### src/rtl/ad_scan_ctrl.sv
// Scan sequencer for an 11-channel serial 10-bit ADC (TLC1543-style, pipelined readback).
// Define AD_SCAN_AVG_EN to address each channel in 4 frames and report the averaged result.
module ad_scan_ctrl #(
  parameter int unsigned CLK_DIV     = 25,
  parameter int unsigned CS_SETUP    = 50,
  parameter int unsigned EOC_TIMEOUT = 2000
) (
  input  logic        CLK,
  input  logic        RST,
  input  logic        Start,
  input  logic        Cont_En,
  input  logic [10:0] Ch_Mask,
  input  logic        AD_EOC,
  input  logic        AD_DigData_In,
  output logic        AD_CSn,
  output logic        AD_Clk,
  output logic        AD_Address,
  output logic [9:0]  Result_Data,
  output logic [3:0]  Result_Ch,
  output logic        Result_Valid,
  output logic        Busy,
  output logic        Timeout_Err
);

  localparam int unsigned CNT_MAX =
    (EOC_TIMEOUT > CS_SETUP) ? ((EOC_TIMEOUT > CLK_DIV) ? EOC_TIMEOUT : CLK_DIV)
                             : ((CS_SETUP > CLK_DIV) ? CS_SETUP : CLK_DIV);
  localparam int unsigned CW = $clog2(CNT_MAX + 1);

  typedef enum logic [2:0] {
    S_IDLE, S_CS_LOW, S_SHIFT, S_EOC_FALL, S_EOC_RISE, S_NEXT
  } state_t;

  state_t        state_q, state_d;
  logic [CW-1:0] cnt_q, cnt_d;
  logic [3:0]    bit_q, bit_d;
  logic [10:0]   mask_q, mask_d;
  logic [3:0]    cur_ch_q, cur_ch_d;
  logic [3:0]    prev_ch_q, prev_ch_d;
  logic          first_q, first_d;
  logic          flush_q, flush_d;
  logic [9:0]    sh_q, sh_d;
  logic [3:0]    asr_q, asr_d;
  logic          csn_q, csn_d;
  logic          sclk_q, sclk_d;
  logic [9:0]    rdata_q, rdata_d;
  logic [3:0]    rch_q, rch_d;
  logic          rvalid_q, rvalid_d;
  logic          busy_q, busy_d;
  logic          terr_q, terr_d;
  logic          start_go;
  logic [4:0]    hit, nxt;
`ifdef AD_SCAN_AVG_EN
  logic [11:0]   sum_q, sum_d;
  logic [1:0]    rep_q, rep_d;
  logic [1:0]    prev_rep_q, prev_rep_d;
  logic [11:0]   acc;
`endif

  // Lowest enabled channel at or above 'from'; bit 4 flags a hit.
  function automatic logic [4:0] find_ch(input logic [10:0] m, input logic [3:0] from);
    logic [4:0] r;
    logic [3:0] idx;
    r = '0;
    for (int unsigned i = 0; i < 11; i++) begin
      idx = 4'(10 - i);
      if (m[idx] && (idx >= from)) r = {1'b1, idx};
    end
    return r;
  endfunction

  always_comb begin
    state_d   = state_q;
    cnt_d     = cnt_q;
    bit_d     = bit_q;
    mask_d    = mask_q;
    cur_ch_d  = cur_ch_q;
    prev_ch_d = prev_ch_q;
    first_d   = first_q;
    flush_d   = flush_q;
    sh_d      = sh_q;
    asr_d     = asr_q;
    csn_d     = csn_q;
    sclk_d    = sclk_q;
    rdata_d   = rdata_q;
    rch_d     = rch_q;
    rvalid_d  = 1'b0;
    busy_d    = busy_q;
    terr_d    = terr_q;
    start_go  = 1'b0;
    hit       = '0;
    nxt       = '0;
`ifdef AD_SCAN_AVG_EN
    sum_d      = sum_q;
    rep_d      = rep_q;
    prev_rep_d = prev_rep_q;
    acc        = '0;
`endif

    case (state_q)
      S_IDLE: start_go = Start && (Ch_Mask != '0);

      // The setup window doubles as the low phase of the first AD_Clk period.
      S_CS_LOW: begin
        if (cnt_q == CW'(CS_SETUP - 1)) begin
          sclk_d  = 1'b1;
          sh_d    = {sh_q[8:0], AD_DigData_In};
          bit_d   = '0;
          cnt_d   = '0;
          state_d = S_SHIFT;
        end else begin
          cnt_d = cnt_q + 1'b1;
        end
      end

      S_SHIFT: begin
        if (cnt_q == CW'(CLK_DIV - 1)) begin
          cnt_d = '0;
          if (sclk_q) begin
            sclk_d = 1'b0;
            asr_d  = {asr_q[2:0], 1'b0};
            if (bit_q == 4'd9) begin
              csn_d   = 1'b1;
              state_d = S_EOC_FALL;
            end else begin
              bit_d = bit_q + 4'd1;
            end
          end else begin
            sclk_d = 1'b1;
            sh_d   = {sh_q[8:0], AD_DigData_In};
          end
        end else begin
          cnt_d = cnt_q + 1'b1;
        end
      end

      S_EOC_FALL, S_EOC_RISE: begin
        if (AD_EOC == (state_q == S_EOC_RISE)) begin
          cnt_d   = '0;
          state_d = (state_q == S_EOC_FALL) ? S_EOC_RISE : S_NEXT;
        end else if (cnt_q == CW'(EOC_TIMEOUT - 1)) begin
          terr_d  = 1'b1;
          busy_d  = 1'b0;
          state_d = S_IDLE;
        end else begin
          cnt_d = cnt_q + 1'b1;
        end
      end

      S_NEXT: begin
        // Data just shifted in belongs to the address sent in the previous frame.
`ifdef AD_SCAN_AVG_EN
        if (!first_q) begin
          acc   = ((prev_rep_q == 2'd0) ? 12'd0 : sum_q) + {2'b00, sh_q};
          sum_d = acc;
          if (prev_rep_q == 2'd3) begin
            rvalid_d = 1'b1;
            rdata_d  = acc[11:2];
            rch_d    = prev_ch_q;
          end
        end
        prev_rep_d = rep_q;
`else
        if (!first_q) begin
          rvalid_d = 1'b1;
          rdata_d  = sh_q;
          rch_d    = prev_ch_q;
        end
`endif
        prev_ch_d = cur_ch_q;
        first_d   = 1'b0;
        if (flush_q) begin
          if (Cont_En && (Ch_Mask != '0)) begin
            start_go = 1'b1;
          end else begin
            busy_d  = 1'b0;
            state_d = S_IDLE;
          end
        end else begin
          state_d = S_CS_LOW;
`ifdef AD_SCAN_AVG_EN
          if (rep_q != 2'd3) begin
            rep_d = rep_q + 2'd1;
          end else begin
            rep_d = '0;
            nxt   = find_ch(mask_q, cur_ch_q + 4'd1);
            if (nxt[4]) cur_ch_d = nxt[3:0];
            else        flush_d  = 1'b1;
          end
`else
          nxt = find_ch(mask_q, cur_ch_q + 4'd1);
          if (nxt[4]) cur_ch_d = nxt[3:0];
          else        flush_d  = 1'b1;
`endif
        end
      end

      default: state_d = S_IDLE;
    endcase

    if (start_go) begin
      hit      = find_ch(Ch_Mask, 4'd0);
      mask_d   = Ch_Mask;
      cur_ch_d = hit[3:0];
      first_d  = 1'b1;
      flush_d  = 1'b0;
      terr_d   = 1'b0;
      busy_d   = 1'b1;
      state_d  = S_CS_LOW;
`ifdef AD_SCAN_AVG_EN
      rep_d    = '0;
`endif
    end

    if ((state_d == S_CS_LOW) && (state_q != S_CS_LOW)) begin
      csn_d = 1'b0;
      asr_d = cur_ch_d;
      cnt_d = '0;
    end
  end

  always_ff @(posedge CLK or posedge RST) begin
    if (RST) begin
      state_q   <= S_IDLE;
      cnt_q     <= '0;
      bit_q     <= '0;
      mask_q    <= '0;
      cur_ch_q  <= '0;
      prev_ch_q <= '0;
      first_q   <= 1'b0;
      flush_q   <= 1'b0;
      sh_q      <= '0;
      asr_q     <= '0;
      csn_q     <= 1'b1;
      sclk_q    <= 1'b0;
      rdata_q   <= '0;
      rch_q     <= '0;
      rvalid_q  <= 1'b0;
      busy_q    <= 1'b0;
      terr_q    <= 1'b0;
`ifdef AD_SCAN_AVG_EN
      sum_q      <= '0;
      rep_q      <= '0;
      prev_rep_q <= '0;
`endif
    end else begin
      state_q   <= state_d;
      cnt_q     <= cnt_d;
      bit_q     <= bit_d;
      mask_q    <= mask_d;
      cur_ch_q  <= cur_ch_d;
      prev_ch_q <= prev_ch_d;
      first_q   <= first_d;
      flush_q   <= flush_d;
      sh_q      <= sh_d;
      asr_q     <= asr_d;
      csn_q     <= csn_d;
      sclk_q    <= sclk_d;
      rdata_q   <= rdata_d;
      rch_q     <= rch_d;
      rvalid_q  <= rvalid_d;
      busy_q    <= busy_d;
      terr_q    <= terr_d;
`ifdef AD_SCAN_AVG_EN
      sum_q      <= sum_d;
      rep_q      <= rep_d;
      prev_rep_q <= prev_rep_d;
`endif
    end
  end

  assign AD_CSn       = csn_q;
  assign AD_Clk       = sclk_q;
  assign AD_Address   = asr_q[3];
  assign Result_Data  = rdata_q;
  assign Result_Ch    = rch_q;
  assign Result_Valid = rvalid_q;
  assign Busy         = busy_q;
  assign Timeout_Err  = terr_q;

endmodule

### config.mk
export PLATFORM = asap7
export DESIGN_NAME = ad_scan_ctrl
export DESIGN_NICKNAME = d
export VERILOG_FILES = /design/src/rtl/ad_scan_ctrl.sv
export SDC_FILE = /design/constraint.sdc
export NUM_CORES = 1
export LEC_CHECK = 0
export BUFFER_PORTS_ARGS = -buffer_cell BUFx2_ASAP7_75t_R
export CORE_MARGIN = 3
export CORE_UTILIZATION = 50
export CORNER = TC
export CTS_BUF_LIST = BUFx8_ASAP7_75t_R
export DETAILED_ROUTE_END_ITERATION = 7
export PLACE_DENSITY = 0.7
export SYNTH_ARGS = -nofsm -noshare
export SYNTH_HDL_FRONTEND = slang
export SYNTH_SLANG_ARGS = --single-unit
### constraint.sdc
# times in ps, capacitances in fF
create_clock -name CLK -period 370 [get_ports CLK]
set_input_delay 18.5 -clock CLK [delete_from_list [all_inputs] [get_ports CLK]]
set_output_delay 18.5 -clock CLK [all_outputs]
set_load 1 [all_outputs]
==> impl_metrics.sql, run 1 <==
INSERT INTO impl_metrics (metric_group, metric, value, unit) VALUES
('route', 'wirelength', '1170', 'um'),
('timing', 'finalSetupTns', '0', 'ps'),
('timing', 'worst-slew-pin-transition', '178', 'ps'),
('timing', 'grt_setup_unrepaired', 'false', ''),
('clock_tree', 'cts.repair_timing.setup_buffer_count', '0', ''),
('timing', 'worst_slew_margin_rel', '0.444', ''),
('final_layout', 'mostFrequentLayoutCells', 'DFFASRHQNx1_ASAP7_75t_R (72), TIEHIx1_ASAP7_75t_R (72), OA21x2_ASAP7_75t_R (52)', ''),
('setup_path', 'regToRegStartpoint', 'cnt_q[8]$_DFFE_PP0P_', ''),
('final_layout', 'layout-drive-gt1-share', '0.346', ''),
('power', 'max-vdd-ir-drop', '0.00771', 'V'),
('synth', 'syn-cell-area', '62.1', 'um2'),
('synth', 'post_synth_inst_count', '437', ''),
('timing', 'period_share', '0.968', ''),
('outcome', 'violations', 'hold timing', ''),
('clock_tree', 'numCtsBuffers', '9', ''),
('floorplanning', 'coreArea', '120', 'um2'),
('clock_tree', 'tritoncts', 'done', ''),
('clock_tree', 'insertion_delay', '55', 'ps'),
('final_layout', 'final_util', '0.608', ''),
('floorplanning', 'core.rowCount', '40', ''),
('setup_path', 'critPathMaxFanout', '11', ''),
('global_route', 'grt_first_pass_wirelength', '1920', 'um'),
('synth', 'synthesis.area_per_instance', '0.142', 'um2'),
('timing', 'holdWs', '-4.71', 'ps'),
('setup_path', 'reg2regPathDepth', '7', ''),
('global_route', 'grt_start_max_net_pins', '39', ''),
('setup_path', 'setup.worst_path.end_class', 'flip-flop', ''),
('timing', 'final-max-slew-violation-count', '0', ''),
('synth', 'yosys_warnings', '1', ''),
('floorplanning', 'floorplan.die.width', '17.1', 'um'),
('synth', 'synth_ff_type', 'DFFASRHQNx1_ASAP7_75t_R', ''),
('clock_tree', 'cts-root-to-sink-buffers', '2', ''),
('global_route', 'via_count_of_the_first_global_routing_pass', '3898', ''),
('floorplanning', 'floorplan.io_pins', '37', ''),
('floorplanning', 'start_util', '0.519', ''),
('setup_path', 'timing.critical_path.to', 'cnt_q[3]$_DFFE_PP0P_', ''),
('route', 'drtIter0Drc', '54', ''),
('clock_tree', 'root_buffer', 'BUFx8_ASAP7_75t_R', ''),
('setup_path', 'required', '419', 'ps'),
('setup_path', 'worstSetupPathType', 'flip-flop to flip-flop', ''),
('timing', 'finalHoldViolations', '3', ''),
('route', 'route.vias.total', '4319', ''),
('power', 'p_leak', '53.7', 'nW'),
('final_layout', 'diodes', '0', ''),
('route', 'viasPerCell', '6.69', ''),
('route', 'wire_per_inst', '1.82', 'um'),
('clock_tree', 'ctsHtreeMaxLevel', '3', ''),
('setup_path', 'setup.reg_to_reg.worst_slack', '12', 'ps'),
('synth', 'synth_sequential_area_ratio', '0.440', ''),
('flow_run', 'cap_viol_max_count', '0', ''),
('setup_path', 'crit-reg2reg-capture', 'cnt_q[3]$_DFFE_PP0P_', ''),
('place', 'place.gp.congestion', '0.569', ''),
('floorplanning', 'die_area', '294', 'um2'),
('global_route', 'gr-usage-all-layers', '0.0484', ''),
('setup_path', 'crit_arrival', '407', 'ps'),
('synth', 'seq_cells_post_synth', '72', ''),
('synth', 'netlist-cell-type-count', '42', ''),
('place', 'hpwl', '902', 'um'),
('floorplanning', 'die-height', '17.1', 'um'),
('global_route', 'grt_remaining_overflow', '0', ''),
('clock_tree', 'tritoncts_num_sinks', '72', ''),
('route', 'post-route-drc-count', '0', ''),
('timing', 'fmax', '2790', 'MHz'),
('timing', 'setup-violations-final', '0', ''),
('power', 'power_per_cell_area', '16500', 'mW/mm2'),
('synth', 'ys_async_sr_fraction', '1.00', ''),
('outcome', 'status', 'complete, but fails checks', ''),
('route', 'drt-pass1-iter-count', '4', ''),
('timing', 'finalWorstPathRequiredPeriod', '358', 'ps'),
('clock_tree', 'cts.reportedPaths.clkPinSlew', '17', 'ps'),
('timing', 'finalClockSkew', '3.50', 'ps'),
('place', 'io_buffers', '36', ''),
('final_layout', 'net_count_reported_at_finish', '578', ''),
('hold_path', 'hold_path.class', 'input port to async pin', ''),
('route', 'ant_nets', '0', ''),
('final_layout', 'area_growth', '17.1', '%'),
('setup_path', 'setup.worst_path.start', 'cnt_q[8]$_DFFE_PP0P_', ''),
('setup_path', 'setup.worst_path.start_class', 'flip-flop', '');
layer usage:
layer | GRT usage | routed length [um] | up-vias
M1 | - | - | 1681
M2 | 0.116 | 494 | 2402
M3 | 0.0862 | 537 | 208
M4 | 0.0206 | 102 | 28
M5 | 0.0151 | 39 | 0
M6 | 0 | 0 | 0
M7 | 0 | 0 | -
where the power goes:
part           switching [mW]  leakage (nW)  internal, mW
Combinational           0.312          38.9         0.303
Sequential             0.0742          12.0         0.329
Clock                  0.0922          2.81        0.0914
cell usage after synthesis, drive strengths merged (13+ instances only):
master / instances / share of area
OR3: 16 / 0.023
AO21: 23 / 0.033
AND2: 25 / 0.037
BUF: 20 / 0.029
AOI21: 20 / 0.038
NAND2: 41 / 0.058
OAI21: 17 / 0.032
INV: 48 / 0.034
AND3: 13 / 0.018
DFFASRHQN: 72 / 0.44
OA21: 52 / 0.085
NOR2: 16 / 0.023
registers in the layout (all words and copies together) (netlist names):
register / count
cnt_q: 11
mask_q: 11
Result_Data: 10
sh_q: 10
Result_Ch: 4
asr_q: 4
bit_q: 4
cur_ch_q: 4
prev_ch_q: 4
state_q: 3
AD_CSn: 1
AD_Clk: 1
Busy: 1
Result_Valid: 1
Timeout_Err: 1
first_q: 1
flush_q: 1
how the worst min path moves through the flow:
stage / from / to / slack [ps]
after floorplan: Ch_Mask[0] / mask_q[0]$_DFFE_PP0P_ / 29
after global placement: AD_DigData_In / sh_q[0]$_DFFE_PP0P_ / 46
after detailed placement: AD_DigData_In / sh_q[0]$_DFFE_PP0P_ / 46
after CTS: RST / Result_Data[3]$_DFFE_PP0P_ / 2
after global routing: RST / Result_Data[3]$_DFFE_PP0P_ / 0.2
final: RST / Result_Data[3]$_DFFE_PP0P_ / -5
logic make-up (layout without fill, tap and decap cells):
kind of cell,Yosys count,count (layout),share of synthesized area
flip-flops,72,72,0.440
XOR/XNOR,6,6,0.0157
AO/OA/AOI/OAI,140,140,0.252
AND/OR/NAND/NOR,150,150,0.229
buffers and inverters,68,126,0.0632
other,1,72,0.000704
per-stage QoR:
step | total power [mW] | worst slack, ps | hold slack [ps] | std cells | area [um2]
finish | 1.20 | 11.9 | -4.71 | 646 | 72.7
floorplan | 0.947 | 16.8 | 29.2 | 508 | 65.2
detailed placement | 1.02 | 17.8 | 46.2 | 622 | 70.0
CTS | 1.21 | 14.7 | 1.71 | 646 | 72.7
global route | 1.25 | 2.67 | 0.224 | 646 | 72.7
global placement | 1.02 | 21.9 | 46.0 | 622 | 70.0
worst max-delay path, cell delays in order, from the launching register on:
cell and delay [ps]:
DFFASRHQNx1_ASAP7_75t_R 74, AND4x1_ASAP7_75t_R 45, AND5x2_ASAP7_75t_R 47, AND4x1_ASAP7_75t_R 39, NOR3x1_ASAP7_75t_R 26, AO21x2_ASAP7_75t_R 40
OA21x2_ASAP7_75t_R 34, OA211x2_ASAP7_75t_R 44
area by class of cell:
class                   instances  area [um2]
inverters                      48        2.14
fillers                       651        46.9
repair buffers                 62        4.78
clock inverters                 7       0.583
multi-input cells             296        30.8
flip-flops and latches         72        27.3
clock buffers                   9        1.57
well taps                      80        2.33
tie cells                      72        3.15
what timing repair did:
| action | 4_1_cts | 5_1_grt |
|---|---|---|
| hold buffers | 8 | 0 |
| hold endpoints to repair | 8 | 0 |
| gates resized for setup | 0 | 0 |
Note: power is estimated with default switching activity, not from simulation.
==> inputs of run 2 (changes only) <==
Settings changed: RECOVER_POWER set to 100.
==> run 2 against run 1 <==
  * The flow finishes with violations (slew limit)
  * Sequential power about the same
  * Register-to-register slack about the same
  * Power decreased by 0.43%
  * Core utilization decreased by 0.27 points
  * Cell area decreased by 0.44%
  * Routed wire length increased by 0.26%
  * Sequential share of layout area increased by 0.17 points
  * Largest cell class unchanged
  * Critical path type unchanged
  * Sequential cell count unchanged
  * Critical endpoint unchanged
==> impl_metrics.sql, run 2 (synthesized netlist as in run 1, its figures left out) <==
INSERT INTO impl_metrics (metric_group, metric, value, unit) VALUES
('floorplanning', 'die-height', '17.1', 'um'),
('global_route', 'via_count_of_the_first_global_routing_pass', '3898', ''),
('timing', 'worst_slew_margin_rel', '-0.0521', ''),
('power', 'power_per_cell_area', '16500', 'mW/mm2'),
('floorplanning', 'core.rowCount', '40', ''),
('global_route', 'gr-usage-all-layers', '0.0484', ''),
('final_layout', 'top_regs', 'cnt_q: 11 flops, mask_q: 11 flops', ''),
('global_route', 'grt_remaining_overflow', '0', ''),
('clock_tree', 'cts.reportedPaths.clkPinSlew', '17', 'ps'),
('setup_path', 'worstSetupPathType', 'flip-flop to flip-flop', ''),
('outcome', 'status', 'complete, but fails checks', ''),
('setup_path', 'cpMostUsedCell', 'AND4x1_ASAP7_75t_R', ''),
('setup_path', 'setup.worst_path.end_class', 'flip-flop', ''),
('route', 'viasPerCell', '6.70', ''),
('timing', 'worst-slew-pin-transition', '337', 'ps'),
('place', 'place.gp.congestion', '0.569', ''),
('timing', 'setup_slack', '12.0', 'ps'),
('setup_path', 'critical-path-top-delay-family', 'simple AND/OR/NAND/NOR gates', ''),
('clock_tree', 'tritoncts_num_sinks', '72', ''),
('clock_tree', 'cts-root-to-sink-buffers', '2', ''),
('timing', 'finalHoldViolations', '0', ''),
('final_layout', 'mostFrequentLayoutCells', 'DFFASRHQNx1_ASAP7_75t_R (72), TIEHIx1_ASAP7_75t_R (72), OA21x2_ASAP7_75t_R (52), BUFx2_ASAP7_75t_R (52), INVx1_ASAP7_75t_R (48)', ''),
('route', 'wirelength', '1180', 'um'),
('clock_tree', 'cts.repair_timing.setup_buffer_count', '0', ''),
('setup_path', 'required', '418', 'ps'),
('global_route', 'grt_start_max_net_pins', '39', ''),
('place', 'post-place-ws', '17.8', 'ps'),
('timing', 'finalSetupTns', '0', 'ps'),
('route', 'drt-pass1-iter-count', '4', ''),
('outcome', 'violations', 'slew limit', ''),
('floorplanning', 'start_util', '0.519', ''),
('place', 'hpwl', '902', 'um'),
('route', 'post-route-drc-count', '0', ''),
('floorplanning', 'coreArea', '120', 'um2'),
('setup_path', 'cpMaxStageDelayCell', 'DFFASRHQNx1_ASAP7_75t_R', ''),
('global_route', 'grt_first_pass_wirelength', '1920', 'um'),
('final_layout', 'layout-drive-gt1-share', '0.341', ''),
('setup_path', 'critical_path.n_buffers_inverters', '0', ''),
('setup_path', 'crit_arrival', '406', 'ps'),
('final_layout', 'diodes', '0', ''),
('setup_path', 'critical_path.max_stage_delay', '74', 'ps'),
('timing', 'grt_setup_unrepaired', 'false', ''),
('final_layout', 'area_growth', '16.6', '%'),
('route', 'route.vias.total', '4327', ''),
('final_layout', 'area.sequential', '27.3', 'um2'),
('final_layout', 'nFillCells', '653', ''),
('timing', 'final-max-slew-violation-count', '39', ''),
('clock_tree', 'insertion_delay', '54', 'ps'),
('power', 'max-vdd-ir-drop', '0.00770', 'V'),
('timing', 'setup-violations-final', '0', ''),
('timing', 'finalWorstPathRequiredPeriod', '358', 'ps'),
('final_layout', 'multi_input_area', '30.7', 'um2'),
('timing', 'finalClockSkew', '3.40', 'ps'),
('route', 'wire_per_inst', '1.82', 'um'),
('setup_path', 'critPathMaxFanout', '11', ''),
('place', 'io_buffers', '36', ''),
('floorplanning', 'die_area', '294', 'um2'),
('clock_tree', 'ctsHtreeMaxLevel', '3', ''),
('timing', 'fmax', '2790', 'MHz'),
('floorplanning', 'floorplan.die.width', '17.1', 'um'),
('hold_path', 'hold_path.class', 'input port to flip-flop', ''),
('floorplanning', 'floorplan.io_pins', '37', ''),
('setup_path', 'cp_cell_sequence', 'AND4x1 -> AND5x2 -> AND4x1 -> NOR3x1 -> AO21x2 -> OA21x2 -> OA211x2', ''),
('clock_tree', 'numCtsBuffers', '9', ''),
('final_layout', 'net_count_reported_at_finish', '578', ''),
('timing', 'period_share', '0.967', ''),
('route', 'ant_nets', '0', ''),
('clock_tree', 'tritoncts', 'done', ''),
('clock_tree', 'root_buffer', 'BUFx8_ASAP7_75t_R', ''),
('route', 'drtIter0Drc', '64', ''),
('setup_path', 'setup.worst_path.start_class', 'flip-flop', ''),
('flow_run', 'cap_viol_max_count', '0', ''),
('power', 'p_leak', '53.2', 'nW');
-- run 2: cell count changes in the layout (fill, tap and decap cells not counted) --
cell / before / now
AND5x2_ASAP7_75t_R: 2 / 1
AND5x1_ASAP7_75t_R: 2 / 3
BUFx2_ASAP7_75t_R: 44 / 52
INVx2_ASAP7_75t_R: 4 / 2
INVx1_ASAP7_75t_R: 46 / 48
BUFx3_ASAP7_75t_R: 18 / 10
-- run 2: worst paths after layout --
| path | startpoint | cells past startpoint | slack, ps | endpoint |
|---|---|---|---|---|
| setup / recovery | cnt_q[8]$_DFFE_PP0P_ | 7 | 12 | cnt_q[3]$_DFFE_PP0P_ |
| min in group asynchronous | RST | 2 | 43 | Result_Data[3]$_DFFE_PP0P_ |
| hold / removal | AD_DigData_In | 3 | 6 | sh_q[0]$_DFFE_PP0P_ |
| hold reg to reg | first_q$_DFFE_PP0P_ | 1 | 57 | first_q$_DFFE_PP0P_ |
| setup reg to reg | cnt_q[8]$_DFFE_PP0P_ | 7 | 12 | cnt_q[3]$_DFFE_PP0P_ |
| max in group asynchronous | RST | 3 | 167 | cur_ch_q[3]$_DFF_PP0_ |
-- run 2: metal layers --
layer	wire, um	global-route usage	share of wire
M2	489	0.116	0.42
M3	536	0.0862	0.46
M4	110	0.0206	0.094
M5	40	0.0151	0.034
M6	0	0	0
M7	0	0	0
-- run 2: where the power goes --
| part | total (mW) | internal, mW | switching [mW] |
|---|---|---|---|
| Sequential | 0.403 | 0.329 | 0.0739 |
| Clock | 0.184 | 0.0914 | 0.0923 |
| Combinational | 0.611 | 0.301 | 0.310 |
-- run 2: what timing repair did --
action / 4_1_cts / 5_1_grt
hold buffers: 8 / 0
resized for setup: 0 / 0
hold endpoints to repair: 8 / 0
-- run 2: cell type report --
type	count	share of cell area
tie cells	72	0.0435
repair buffers	62	0.0645
inverters	48	0.0292
well taps	80	0.0322
flip-flops and latches	72	0.377
multi-input cells	296	0.424
clock buffers	9	0.0218
clock inverters	7	0.00806
-- run 2: through the flow --
step	std cells	area (um2)	power (mW)	hold slack [ps]	util
floorplan	508	65.2	0.947	29.2	-
global placement	622	70.0	1.02	46.0	0.585
detailed placement	622	70.0	1.02	46.2	0.585
CTS	646	72.7	1.21	1.71	0.608
global route	646	72.4	1.25	4.50	0.605
finish	646	72.4	1.20	5.78	0.605
-- run 2: tightest hold or removal path: stages --
cell and delay, ps:
BUFx2_ASAP7_75t_R 15, BUFx2_ASAP7_75t_R 18, OA21x2_ASAP7_75t_R 22
==> inputs of run 3 (changes only) <==
Settings changed: MAX_ROUTING_LAYER set to M5.
==> run 3 against run 2 <==
  * The run still ends with slew limit unresolved
  * Setup slack lost 1.1 ps
  * Combinational power is essentially flat
  * Via count shrank 0.79%
  * Sequential share of layout area is the same
  * First-iteration DRC count grew 47%
  * Power grew 0.14%
  * Clock skew shrank 0.34 ps
  * Sequential cell count is the same
  * Clock power is essentially flat
  * Maximum frequency shrank 0.32%
  * Critical endpoint is now asr_q[1]$_DFFE_PP0P_
  * Largest cell class unchanged
  * Largest power group unchanged
  * Highest routed layer unchanged
==> impl_metrics.sql, run 3 (synthesized netlist as in run 1, its figures left out) <==
INSERT INTO impl_metrics (metric_group, metric, value, unit) VALUES
('outcome', 'status', 'complete, but fails checks', ''),
('outcome', 'violations', 'slew limit', ''),
('clock_tree', 'ctsHtreeMaxLevel', '3', ''),
('floorplanning', 'floorplan.io_pins', '37', ''),
('setup_path', 'critPathMaxFanout', '9', ''),
('floorplanning', 'coreArea', '120', 'um2'),
('floorplanning', 'die_area', '294', 'um2'),
('clock_tree', 'cts.repair_timing.setup_buffer_count', '0', ''),
('clock_tree', 'cts.reportedPaths.clkPinSlew', '17', 'ps'),
('route', 'wire_per_inst', '1.84', 'um'),
('place', 'place.gp.congestion', '0.627', ''),
('power', 'p_leak', '53.2', 'nW'),
('floorplanning', 'floorplan.die.width', '17.1', 'um'),
('route', 'wl_m2', '502', 'um'),
('final_layout', 'net_count_reported_at_finish', '578', ''),
('setup_path', 'setup.worst_path.end_class', 'flip-flop', ''),
('timing', 'grt_setup_unrepaired', 'false', ''),
('route', 'wirelength', '1190', 'um'),
('clock_tree', 'root_buffer', 'BUFx8_ASAP7_75t_R', ''),
('setup_path', 'crit_arrival', '398', 'ps'),
('route', 'ant_nets', '0', ''),
('timing', 'worst-slew-pin-transition', '330', 'ps'),
('power', 'power_per_cell_area', '16600', 'mW/mm2'),
('place', 'placed_area', '70.0', 'um2'),
('route', 'viasPerCell', '6.65', ''),
('floorplanning', 'die-height', '17.1', 'um'),
('route', 'route.vias.total', '4293', ''),
('final_layout', 'area_growth', '16.6', '%'),
('global_route', 'grt_start_max_net_pins', '39', ''),
('floorplanning', 'core.rowCount', '40', ''),
('final_layout', 'layout-drive-gt1-share', '0.341', ''),
('global_route', 'grt_first_pass_wirelength', '1940', 'um'),
('timing', 'fmax', '2780', 'MHz'),
('clock_tree', 'numCtsBuffers', '9', ''),
('setup_path', 'setup.worst_path.start_class', 'flip-flop', ''),
('power', 'post-layout-total-power', '1.20', 'mW'),
('timing', 'worst_slew_margin_rel', '-0.0313', ''),
('clock_tree', 'cts_resized', '0', ''),
('global_route', 'gr-usage-all-layers', '0.0637', ''),
('timing', 'finalClockSkew', '3.06', 'ps'),
('clock_tree', 'post_cts_hold_buffer_count', '8', ''),
('timing', 'finalHoldViolations', '0', ''),
('clock_tree', 'tritoncts_num_sinks', '72', ''),
('setup_path', 'required', '409', 'ps'),
('final_layout', 'diodes', '0', ''),
('timing', 'finalWorstPathRequiredPeriod', '359', 'ps'),
('final_layout', 'nFillCells', '677', ''),
('route', 'post-route-drc-count', '0', ''),
('place', 'hpwl', '901', 'um'),
('hold_path', 'hold_path.class', 'input port to flip-flop', ''),
('route', 'drtIter0Drc', '94', ''),
('floorplanning', 'start_util', '0.519', ''),
('power', 'max-vdd-ir-drop', '0.00772', 'V'),
('route', 'dr_wl_m4', '99', 'um'),
('timing', 'setup-violations-final', '0', ''),
('clock_tree', 'cts-root-to-sink-buffers', '2', ''),
('timing', 'finalSetupTns', '0', 'ps'),
('route', 'wl_m3', '546', 'um'),
('route', 'route.top_layer_used', 'M5', ''),
('setup_path', 'worstSetupPathType', 'flip-flop to flip-flop', ''),
('final_layout', 'top_regs', 'cnt_q: 11 flops, mask_q: 11 flops', ''),
('timing', 'period_share', '0.971', ''),
('flow_run', 'cap_viol_max_count', '0', ''),
('global_route', 'grt_remaining_overflow', '0', ''),
('final_layout', 'mostFrequentLayoutCells', 'DFFASRHQNx1_ASAP7_75t_R (72), TIEHIx1_ASAP7_75t_R (72), OA21x2_ASAP7_75t_R (52), BUFx2_ASAP7_75t_R (52), INVx1_ASAP7_75t_R (48)', ''),
('route', 'drt-pass1-iter-count', '3', ''),
('clock_tree', 'tritoncts', 'done', ''),
('global_route', 'via_count_of_the_first_global_routing_pass', '3941', ''),
('final_layout', 'post-route-cell-area', '72.4', 'um2'),
('place', 'io_buffers', '36', ''),
('clock_tree', 'insertion_delay', '54', 'ps'),
('timing', 'final-max-slew-violation-count', '39', '');
==> run 3: where the power goes <==
part	leakage, nW	internal [mW]	switching [mW]
sequential	12.0	0.329	0.0749
combinational	38.4	0.301	0.310
clock	2.81	0.0915	0.0930
==> run 3: worst paths after layout <==
path | depth (start not counted) | to | slack [ps] | from
worst max-delay path | 8 | asr_q[1]$_DFFE_PP0P_ | 11 | cur_ch_q[2]$_DFF_PP0_
worst min-delay path | 3 | sh_q[0]$_DFFE_PP0P_ | 6 | AD_DigData_In
worst max register to register | 8 | asr_q[1]$_DFFE_PP0P_ | 11 | cur_ch_q[2]$_DFF_PP0_
worst min register to register | 1 | first_q$_DFFE_PP0P_ | 56 | first_q$_DFFE_PP0P_
max in group asynchronous | 3 | sh_q[1]$_DFFE_PP0P_ | 172 | RST
min in group asynchronous | 2 | Result_Data[3]$_DFFE_PP0P_ | 49 | RST
==> run 3: layout make-up <==
cell class / instances / area [um2] / area share
tap: 80 / 2.33 / 0.0322
inverter: 48 / 2.11 / 0.0292
clock buffer: 9 / 1.57 / 0.0218
sequential: 72 / 27.3 / 0.377
clock inverter: 7 / 0.583 / 0.00806
timing repair buffer: 62 / 4.67 / 0.0645
tie: 72 / 3.15 / 0.0435
multi-input combinational: 296 / 30.7 / 0.424
==> run 3: critical path, cell delays in order (launching register included) <==
cell and delay [ps]:
DFFASRHQNx1_ASAP7_75t_R 70, BUFx2_ASAP7_75t_R 44, NAND2x1_ASAP7_75t_R 30, OA21x2_ASAP7_75t_R 37, OA21x2_ASAP7_75t_R 30, AND5x1_ASAP7_75t_R 49
OA211x2_ASAP7_75t_R 33, AO221x1_ASAP7_75t_R 25, AO21x2_ASAP7_75t_R 24
==> run 3: per-layer routing <==
| layer | vias up | GRT usage |
|---|---|---|
| M1 | 1680 | - |
| M2 | 2385 | 0.117 |
| M3 | 199 | 0.0884 |
| M4 | 29 | 0.0177 |
| M5 | 0 | 0.0168 |
| M6 | 0 | - |
| M7 | - | - |
==> run 3: per-stage QoR <==
stage,worst slack (ps),std cells,utilization,hold slack (ps)
floorplan,16.8,508,-,29.2
global placement,22.0,622,0.585,46.0
detailed placement,17.2,622,0.585,46.4
CTS,13.7,646,0.608,1.99
global route,0.770,646,0.605,3.37
finish,10.9,646,0.605,5.66
